**config.mk**
```make
export PLATFORM = asap7
export DESIGN_NAME = snn_frame_stats_flat
export DESIGN_NICKNAME = d
export VERILOG_FILES = /design/src/rtl/snn_frame_stats_pkg.sv /design/src/rtl/snn_frame_stats_if.sv /design/src/rtl/snn_frame_stats_rgb_class_decode.sv /design/src/rtl/snn_frame_stats.sv /design/src/flat_wrapper.sv
export SDC_FILE = /design/constraint.sdc
export NUM_CORES = 1
export LEC_CHECK = 0
export ABC_AREA = 1
export ABC_CLOCK_PERIOD_IN_PS = 355
export BUFFER_PORTS_ARGS = -buffer_cell BUFx4_ASAP7_75t_R
export CAP_MARGIN = 20
export CORE_ASPECT_RATIO = 1.75
export CORE_MARGIN = 1.5
export CORE_UTILIZATION = 43
export CORNER = BC
export DETAILED_ROUTE_END_ITERATION = 16
export PLACE_DENSITY = 0.69
export SYNTH_ARGS = -nofsm -noshare
export SYNTH_HDL_FRONTEND = slang
export SYNTH_SLANG_ARGS = --single-unit
```
**constraint.sdc**
```tcl
# times in ps, capacitances in fF
create_clock -name clk -period 355 [get_ports clk]
set_input_delay 88.75 -clock clk [delete_from_list [all_inputs] [get_ports clk]]
set_output_delay 88.75 -clock clk [all_outputs]
set_load 1 [all_outputs]
```
**src/rtl/snn_frame_stats_pkg.sv**
```systemverilog
// Shared definitions for the SNN frame-statistics stage.
//  - Reference colours emitted by the upstream classifier.
//  - 2-bit pixel class encoding, which also indexes the counter arrays.
//  - Counting FSM state encoding.
//  - Packed video beat carried through the one-cycle pass-through register.
package snn_frame_stats_pkg;

   localparam logic [23:0] COL_BLUE   = 24'h0000FF;
   localparam logic [23:0] COL_YELLOW = 24'hFFFF00;
   localparam logic [23:0] COL_BLACK  = 24'h000000;

   typedef enum logic [1:0] {
      CLS_BLUE   = 2'd0,
      CLS_YELLOW = 2'd1,
      CLS_BLACK  = 2'd2,
      CLS_OTHER  = 2'd3
   } cls_e;

   typedef enum logic {
      S_SYNC  = 1'b0,
      S_COUNT = 1'b1
   } state_e;

   typedef struct packed {
      logic       vs;
      logic       hs;
      logic       de;
      logic [7:0] r;
      logic [7:0] g;
      logic [7:0] b;
   } video_t;

endpackage

```
**src/rtl/snn_frame_stats_if.sv**
```systemverilog
// Snapshot readout bus of snn_frame_stats.
//  stat_blue/yellow/black/other : per-class pixel counts of the last completed frame
//  stat_frame                   : index of the snapshotted frame
//  stat_valid / stat_ready      : valid/ready handshake, producer drives valid
//  stat_ovr                     : sticky flag, a snapshot was overwritten before acceptance
// master = producer (snn_frame_stats), slave = consumer.
interface snn_frame_stats_if #(
   parameter int CNT_W = 24,
   parameter int FRM_W = 16
);
   logic [CNT_W-1:0] stat_blue;
   logic [CNT_W-1:0] stat_yellow;
   logic [CNT_W-1:0] stat_black;
   logic [CNT_W-1:0] stat_other;
   logic [FRM_W-1:0] stat_frame;
   logic             stat_valid;
   logic             stat_ready;
   logic             stat_ovr;

   modport master (
      output stat_blue, stat_yellow, stat_black, stat_other,
      output stat_frame, stat_valid, stat_ovr,
      input  stat_ready
   );

   modport slave (
      input  stat_blue, stat_yellow, stat_black, stat_other,
      input  stat_frame, stat_valid, stat_ovr,
      output stat_ready
   );
endinterface

```
**src/rtl/snn_frame_stats_rgb_class_decode.sv**
```systemverilog
// Combinational pixel class decoder.
//  de      in  data enable; a pixel is only counted when set
//  r,g,b   in  classified pixel colour
//  cls     out class of the colour (blue/yellow/black/other)
//  hit     out pixel present this cycle
module snn_frame_stats_rgb_class_decode
   import snn_frame_stats_pkg::*;
(
   input  logic       de,
   input  logic [7:0] r,
   input  logic [7:0] g,
   input  logic [7:0] b,
   output cls_e       cls,
   output logic       hit
);

   always_comb begin
      cls = CLS_OTHER;
      if ({r, g, b} == COL_BLUE) begin
         cls = CLS_BLUE;
      end else if ({r, g, b} == COL_YELLOW) begin
         cls = CLS_YELLOW;
      end else if ({r, g, b} == COL_BLACK) begin
         cls = CLS_BLACK;
      end
      hit = de;
   end

endmodule

```
**src/rtl/snn_frame_stats.sv**
```systemverilog
// Per-frame class statistics for the SNN RGB classifier output.
//  clk, reset_n            clock and synchronous active-low reset
//  vs/hs/de/r/g/b _in      classified video from the classifier
//  vs/hs/de/r/g/b _out     same video delayed by one clock, unmodified
//  stat (master)           snapshot readout with valid/ready handshake
//  led                     {blue,yellow,black} one-hot dominant class of the last frame
// Counting starts at the first frame start after reset; each later frame start
// snapshots the finished frame's counts and restarts counting.
module snn_frame_stats
   import snn_frame_stats_pkg::*;
#(
   parameter int CNT_W = 24,
   parameter int FRM_W = 16
) (
   input  logic               clk,
   input  logic               reset_n,
   input  logic               vs_in,
   input  logic               hs_in,
   input  logic               de_in,
   input  logic [7:0]         r_in,
   input  logic [7:0]         g_in,
   input  logic [7:0]         b_in,
   output logic               vs_out,
   output logic               hs_out,
   output logic               de_out,
   output logic [7:0]         r_out,
   output logic [7:0]         g_out,
   output logic [7:0]         b_out,
   snn_frame_stats_if.master  stat,
   output logic [2:0]         led
);

   // counters saturate so an oversized frame reports full scale instead of wrapping
   function automatic logic [CNT_W-1:0] sat_inc(input logic [CNT_W-1:0] c);
      return (c == {CNT_W{1'b1}}) ? c : c + 1'b1;
   endfunction

   // ties go blue > yellow > black; an empty frame reports black
   function automatic logic [2:0] dominant(input logic [CNT_W-1:0] nb,
                                           input logic [CNT_W-1:0] ny,
                                           input logic [CNT_W-1:0] nk);
      if (nb == '0 && ny == '0 && nk == '0) return 3'b001;
      if (nb >= ny && nb >= nk)             return 3'b100;
      if (ny >= nk)                         return 3'b010;
      return 3'b001;
   endfunction

   video_t                  vid_d, vid_q;
   state_e                  state_d, state_q;
   logic [3:0][CNT_W-1:0]   cnt_d, cnt_q;
   logic [3:0][CNT_W-1:0]   snap_d, snap_q;
   logic [FRM_W-1:0]        frm_cnt_d, frm_cnt_q;
   logic [FRM_W-1:0]        frame_d, frame_q;
   logic                    valid_d, valid_q;
   logic                    ovr_d, ovr_q;
   logic [2:0]              led_d, led_q;

   cls_e                    pix_cls;
   logic                    pix_hit;
   logic                    fs;
   logic                    snap_now;

   snn_frame_stats_rgb_class_decode u_decode (
      .de  (de_in),
      .r   (r_in),
      .g   (g_in),
      .b   (b_in),
      .cls (pix_cls),
      .hit (pix_hit)
   );

   // Stage 0: frame-start detect, counting and snapshot next-state
   always_comb begin
      vid_d     = '{vs: vs_in, hs: hs_in, de: de_in, r: r_in, g: g_in, b: b_in};
      // registered vs doubles as the edge-detect history
      fs        = vs_in & ~vid_q.vs;
      state_d   = state_q;
      cnt_d     = cnt_q;
      snap_d    = snap_q;
      frm_cnt_d = frm_cnt_q;
      frame_d   = frame_q;
      valid_d   = valid_q;
      ovr_d     = ovr_q;
      led_d     = led_q;
      snap_now  = 1'b0;

      case (state_q)
         S_SYNC: begin
            if (fs) begin
               state_d = S_COUNT;
               cnt_d   = '0;
               if (pix_hit) cnt_d[pix_cls] = CNT_W'(1);
            end
         end
         S_COUNT: begin
            if (fs) begin
               snap_now = 1'b1;
               cnt_d    = '0;
               if (pix_hit) cnt_d[pix_cls] = CNT_W'(1);
            end else if (pix_hit) begin
               cnt_d[pix_cls] = sat_inc(cnt_q[pix_cls]);
            end
         end
      endcase

      // a snapshot wins over a transfer in the same cycle, keeping valid high
      if (snap_now) begin
         snap_d    = cnt_q;
         frame_d   = frm_cnt_q;
         frm_cnt_d = frm_cnt_q + 1'b1;
         valid_d   = 1'b1;
         ovr_d     = ovr_q | (valid_q & ~stat.stat_ready);
         led_d     = dominant(cnt_q[CLS_BLUE], cnt_q[CLS_YELLOW], cnt_q[CLS_BLACK]);
      end else if (valid_q & stat.stat_ready) begin
         valid_d   = 1'b0;
      end
   end

   // Stage 1: registered pass-through, counters and snapshot
   always_ff @(posedge clk) begin
      if (!reset_n) begin
         vid_q     <= '0;
         state_q   <= S_SYNC;
         cnt_q     <= '0;
         snap_q    <= '0;
         frm_cnt_q <= '0;
         frame_q   <= '0;
         valid_q   <= 1'b0;
         ovr_q     <= 1'b0;
         led_q     <= 3'b000;
      end else begin
         vid_q     <= vid_d;
         state_q   <= state_d;
         cnt_q     <= cnt_d;
         snap_q    <= snap_d;
         frm_cnt_q <= frm_cnt_d;
         frame_q   <= frame_d;
         valid_q   <= valid_d;
         ovr_q     <= ovr_d;
         led_q     <= led_d;
      end
   end

   assign vs_out           = vid_q.vs;
   assign hs_out           = vid_q.hs;
   assign de_out           = vid_q.de;
   assign r_out            = vid_q.r;
   assign g_out            = vid_q.g;
   assign b_out            = vid_q.b;

   assign stat.stat_blue   = snap_q[CLS_BLUE];
   assign stat.stat_yellow = snap_q[CLS_YELLOW];
   assign stat.stat_black  = snap_q[CLS_BLACK];
   assign stat.stat_other  = snap_q[CLS_OTHER];
   assign stat.stat_frame  = frame_q;
   assign stat.stat_valid  = valid_q;
   assign stat.stat_ovr    = ovr_q;
   assign led              = led_q;

endmodule

```
**src/flat_wrapper.sv**
```systemverilog
// flat-port wrapper written by rule: the top's interface ports become plain ports
module snn_frame_stats_flat import snn_frame_stats_pkg::*;
#(
   parameter int CNT_W = 24,
   parameter int FRM_W = 16
)
  (clk, reset_n, vs_in, hs_in, de_in, r_in, g_in, b_in, vs_out, hs_out, de_out, r_out, g_out, b_out, led, stat_stat_blue, stat_stat_yellow, stat_stat_black, stat_stat_other, stat_stat_frame, stat_stat_valid, stat_stat_ovr, stat_stat_ready);
  snn_frame_stats_if #(.CNT_W(CNT_W), .FRM_W(FRM_W)) stat_i ();
  input  logic clk;
  input  logic reset_n;
  input  logic vs_in;
  input  logic hs_in;
  input  logic de_in;
  input  logic [7:0] r_in;
  input  logic [7:0] g_in;
  input  logic [7:0] b_in;
  output logic vs_out;
  output logic hs_out;
  output logic de_out;
  output logic [7:0] r_out;
  output logic [7:0] g_out;
  output logic [7:0] b_out;
  output logic [2:0] led;
  output wire logic [$bits(stat_i.stat_blue)-1:0] stat_stat_blue;
  output wire logic [$bits(stat_i.stat_yellow)-1:0] stat_stat_yellow;
  output wire logic [$bits(stat_i.stat_black)-1:0] stat_stat_black;
  output wire logic [$bits(stat_i.stat_other)-1:0] stat_stat_other;
  output wire logic [$bits(stat_i.stat_frame)-1:0] stat_stat_frame;
  output wire logic [$bits(stat_i.stat_valid)-1:0] stat_stat_valid;
  output wire logic [$bits(stat_i.stat_ovr)-1:0] stat_stat_ovr;
  input wire logic [$bits(stat_i.stat_ready)-1:0] stat_stat_ready;
  assign stat_stat_blue = stat_i.stat_blue;
  assign stat_stat_yellow = stat_i.stat_yellow;
  assign stat_stat_black = stat_i.stat_black;
  assign stat_stat_other = stat_i.stat_other;
  assign stat_stat_frame = stat_i.stat_frame;
  assign stat_stat_valid = stat_i.stat_valid;
  assign stat_stat_ovr = stat_i.stat_ovr;
  assign stat_i.stat_ready = stat_stat_ready;
  snn_frame_stats #(.CNT_W(CNT_W), .FRM_W(FRM_W)) u_core (.clk(clk), .reset_n(reset_n), .vs_in(vs_in), .hs_in(hs_in), .de_in(de_in), .r_in(r_in), .g_in(g_in), .b_in(b_in), .vs_out(vs_out), .hs_out(hs_out), .de_out(de_out), .r_out(r_out), .g_out(g_out), .b_out(b_out), .stat(stat_i), .led(led));
endmodule
```
==> summary.txt <==
Run status
  • Outcome: completed

Timing
  • Final hold vios: 0
  • Max-slew violations: 0
  • WHS: 36.2 ps
  • Period utilisation layout: between 90% and 100%
  • Clock skew: roughly 7.4 ps
  • Tmin final: between 300 and 400 ps
  • PnR worst setup slack: between 20 and 25 ps
  • Setup TNS Final: 0 ps
  • Worst Max-Slew Pin Slew: between 200 and 250 ps
  • Slew HR: between 30% and 40%
  • Maximum clock frequency: approximately 3.0 GHz
  • Unrepaired setup endpoints after global routing: no
  • Final Setup Violations: 0

Die
  • Starting Density: 43.4%
  • Core area: 508 um2
  • Die Height: roughly 33 um
  • Io pins: ~170
  • Row Count: 110
  • DIE AREA: about 660 um2
  • Chip Width: slightly above 20 um

Yosys
  • Synth top area share: ~34%
  • Yosys reg bits: 257
  • Syn Nets: 1887
  • Mapped cell area: 221 um2
  • Synth Instances: ~1900
  • Yosys top cell by area: DFFHQNx1
  • FFs w/ async S/R, synth: 0%
  • Synth cell types: 38
  • Synthesis Warnings: 1
  • Sequential fraction of the synthesis area: between 30% and 40%
  • Ys flop type: DFFHQNx1
  • Post-Syn Area per Cell: about 0.12 um2
  • Largest cells by area after synthesis: DFFHQNx1 34%, OA21x2 11%, NAND2x1 8.2%

Setup path
  • CP Buf/Inv Count: 4
  • Max incr delay on CP: between 20 and 25 ps
  • Crit Path Class: input port to flop
  • Crit-path slowest cell: AOI21x1
  • CP top delay family: simple AND/OR/NAND/NOR gates
  • Worst-path maximum fanout: 19
  • Worst setup SP type: input port
  • Worst Setup End Kind: flop
  • Arr. time, crit path: approximately 380 ps
  • WP data required: a little over 400 ps
  • Worst path cell trace: BUFx4 -> NOR2x2 -> NAND2x2 -> NOR2x2 -> NAND2x2 -> AOI21x1 -> BUFx6f -> NOR2x1 -> BUFx3 -> OAI21x1 -> NAND2x1 -> NAND2x1 -> NOR2x1 -> BUFx3 -> NAND2x1 -> NOR2x1 -> AOI21x1 -> OAI21x1 -> AOI21x1

CTS
  • TritonCTS Sinks: 257
  • Cts bufs inserted: 14
  • Cts repair resizes: 0
  • CTS Hold Buffers Added: 0
  • CTS clk-pin slew, worst paths: approximately 18 ps
  • Root Buffer: BUFx8
  • Clock latency on the worst-skew pair: between 60 and 70 ps
  • Setup bufs post-CTS: 0
  • CTS H-tree depth: 1
  • Clk buf depth: 3
  • CTS tree: built

GRT
  • Vias in the first global route: roughly 15000
  • GRT Overall Usage: approximately a tenth
  • First-pass GRT wire length: roughly 8300 um
  • Busiest grt layer: M3
  • M2 Use GR: approximately 21%
  • M3 usage: a little over a fifth
  • GRT M4 Usage: just under 3%
  • GRT overflow: 0
  • Pin count of the biggest net entering global routing: a little over 80

Power and ir drop
  • Total power: roughly 2.3 mW
  • Comb pwr share: between 10 and 15%
  • Net Sw Power: 0.534 mW
  • Pwr Density: approximately 8800 mW/mm2
  • Peak supply drop: 3.99 mV
  • Sw Share: roughly a quarter
  • Int Power: between 1.5 and 2 mW
  • Clock share of power: 37.0%
  • Leak pwr: 183 nW
  • Reg power frac: between 50% and 60%

Placed design
  • Area after DPL: roughly 250 um2
  • DP Worst Slack: -39.3 ps
  • IO buf count: about 170
  • DP Wirelength: 4340 um
  • Routability cong.: around 0.6
  • Placed insts: between 2000 and 2500

Finish
  • Layout area overhead: 15.9%
  • Fraction of layout cells with a size suffix above 1: between 30% and 40%
  • Fin area: ~260 um2
  • Final core occ: between 50% and 60%
  • Fin cells: 2287
  • Antenna cell count: 0
  • Fin nets: around 2100
  • Commonest cells after routing, fill and taps aside: 304 x INVx1, 257 x DFFHQNx1, 237 x OA21x2
  • Most common cell after layout, fill and taps aside: INVx1

Route
  • Post-DR vias/cell: between 7 and 8
  • Post-route ant nets: 0
  • # DRC: 0
  • WL M4: approximately 500 um
  • Routed M2 length: a little over 2000 um
  • Routed WL: 5440 um
  • M3 wire len: between 2000 and 3000 um
  • Iteration-0 DRC Markers: roughly 240
  • Drt wl/cell: approximately 2.4 um
  • Vias: 16000
  • Drt first pass iters: 4

Hold path
  • Worst min-delay path category: flop to flop

Run
  • Max capacitance violation total: 0
## routing by layer
| metal | up-vias | part of all wire (%) |
|---|---|---|
| M1 | 6374 | - |
| M2 | 8859 | 37 |
| M3 | 726 | 52 |
| M4 | 77 | 9.0 |
| M5 | 0 | 2.2 |
| M6 | 0 | 0 |
| M7 | - | 0 |
## final timing paths
kind                                     to  slack (ps)  cells past startpoint                      start
setup / recovery           u_core.cnt_q[15]          20                     19                    r_in[6]
hold / removal    u_core.stat.stat_frame[1]          36                      1  u_core.stat.stat_frame[1]
setup reg to reg           u_core.cnt_q[11]          69                     12           u_core.cnt_q[49]
hold reg to reg   u_core.stat.stat_frame[1]          36                      1  u_core.stat.stat_frame[1]
## worst reg2reg max path: stages (launching register included)
cell	delay [ps]
DFFHQNx1	52
INVx1	29
AOI211x1	22
BUFx3	17
NOR2x1	9
NAND2x1	10
NAND2x1	11
NAND2x1	14
NOR2x1	18
NAND3x1	30
XOR2x2	40
OAI21x1	10
AOI21x1	11
## synth_stat cells (2+ instances only)
cell / count
OAI21x1: 154
NOR2x1: 177
OA21x2: 237
BUFx2: 92
OR5x1: 7
BUFx3: 4
AND5x1: 2
NAND2x1: 206
MAJx2: 17
DFFHQNx1: 257
INVx1: 307
BUFx12f: 3
AO22x1: 12
OR4x1: 20
AND4x1: 12
XNOR2x2: 12
NOR2x2: 12
AOI21x1: 107
OR2x2: 2
AO32x1: 3
OA211x2: 6
AOI221x1: 2
AO21x1: 43
AND2x2: 59
NOR3x1: 5
NAND3x1: 9
NAND2x2: 7
BUFx4f: 5
AND3x1: 30
BUFx6f: 2
XOR2x2: 10
AOI211x1: 25
INVx2: 3
AOI22x1: 4
## state kept, by name (all words and copies together) (netlist names)
signal,flops
u_core.stat.stat_blue,24
u_core.stat.stat_ovr,1
u_core.stat.stat_other,24
u_core.state_q,1
u_core.de_out,1
u_core.stat.stat_frame,16
u_core.r_out,8
u_core.vs_out,1
u_core.g_out,8
u_core.frm_cnt_q,16
u_core.stat.stat_valid,1
u_core.hs_out,1
u_core.stat.stat_black,24
u_core.led,3
u_core.b_out,8
u_core.stat.stat_yellow,24
u_core.cnt_q,96
## power by group through the flow
stage,clock (mW),sequential [mW],combinational (mW)
2_1_floorplan,0,1.18,0.180
3_3_place_gp,0,1.18,0.277
3_5_place_dp,0,1.18,0.278
4_1_cts,0.845,1.15,0.279
5_1_grt,0.872,1.14,0.290
6_report,0.835,1.14,0.276
## layout make-up
type | count | area [um2]
fillers | 2719 | 252
multi-input cells | 1184 | 125
flip-flops and latches | 257 | 74.9
repair buffers | 293 | 30.3
inverters | 310 | 13.7
well taps | 220 | 6.42
clock buffers | 20 | 5.60
clock inverters | 3 | 0.248
## logic make-up after synthesis
group | count (synthesis) | share of synthesized area (%)
xor+xnor | 22 | 1.60
buf+inv | 416 | 10.1
compound gates | 595 | 30.2
simple gates | 550 | 23.2
fa+ha+maj | 17 | 1.01
flops | 257 | 33.9
Power figures use the tool's default switching activity.
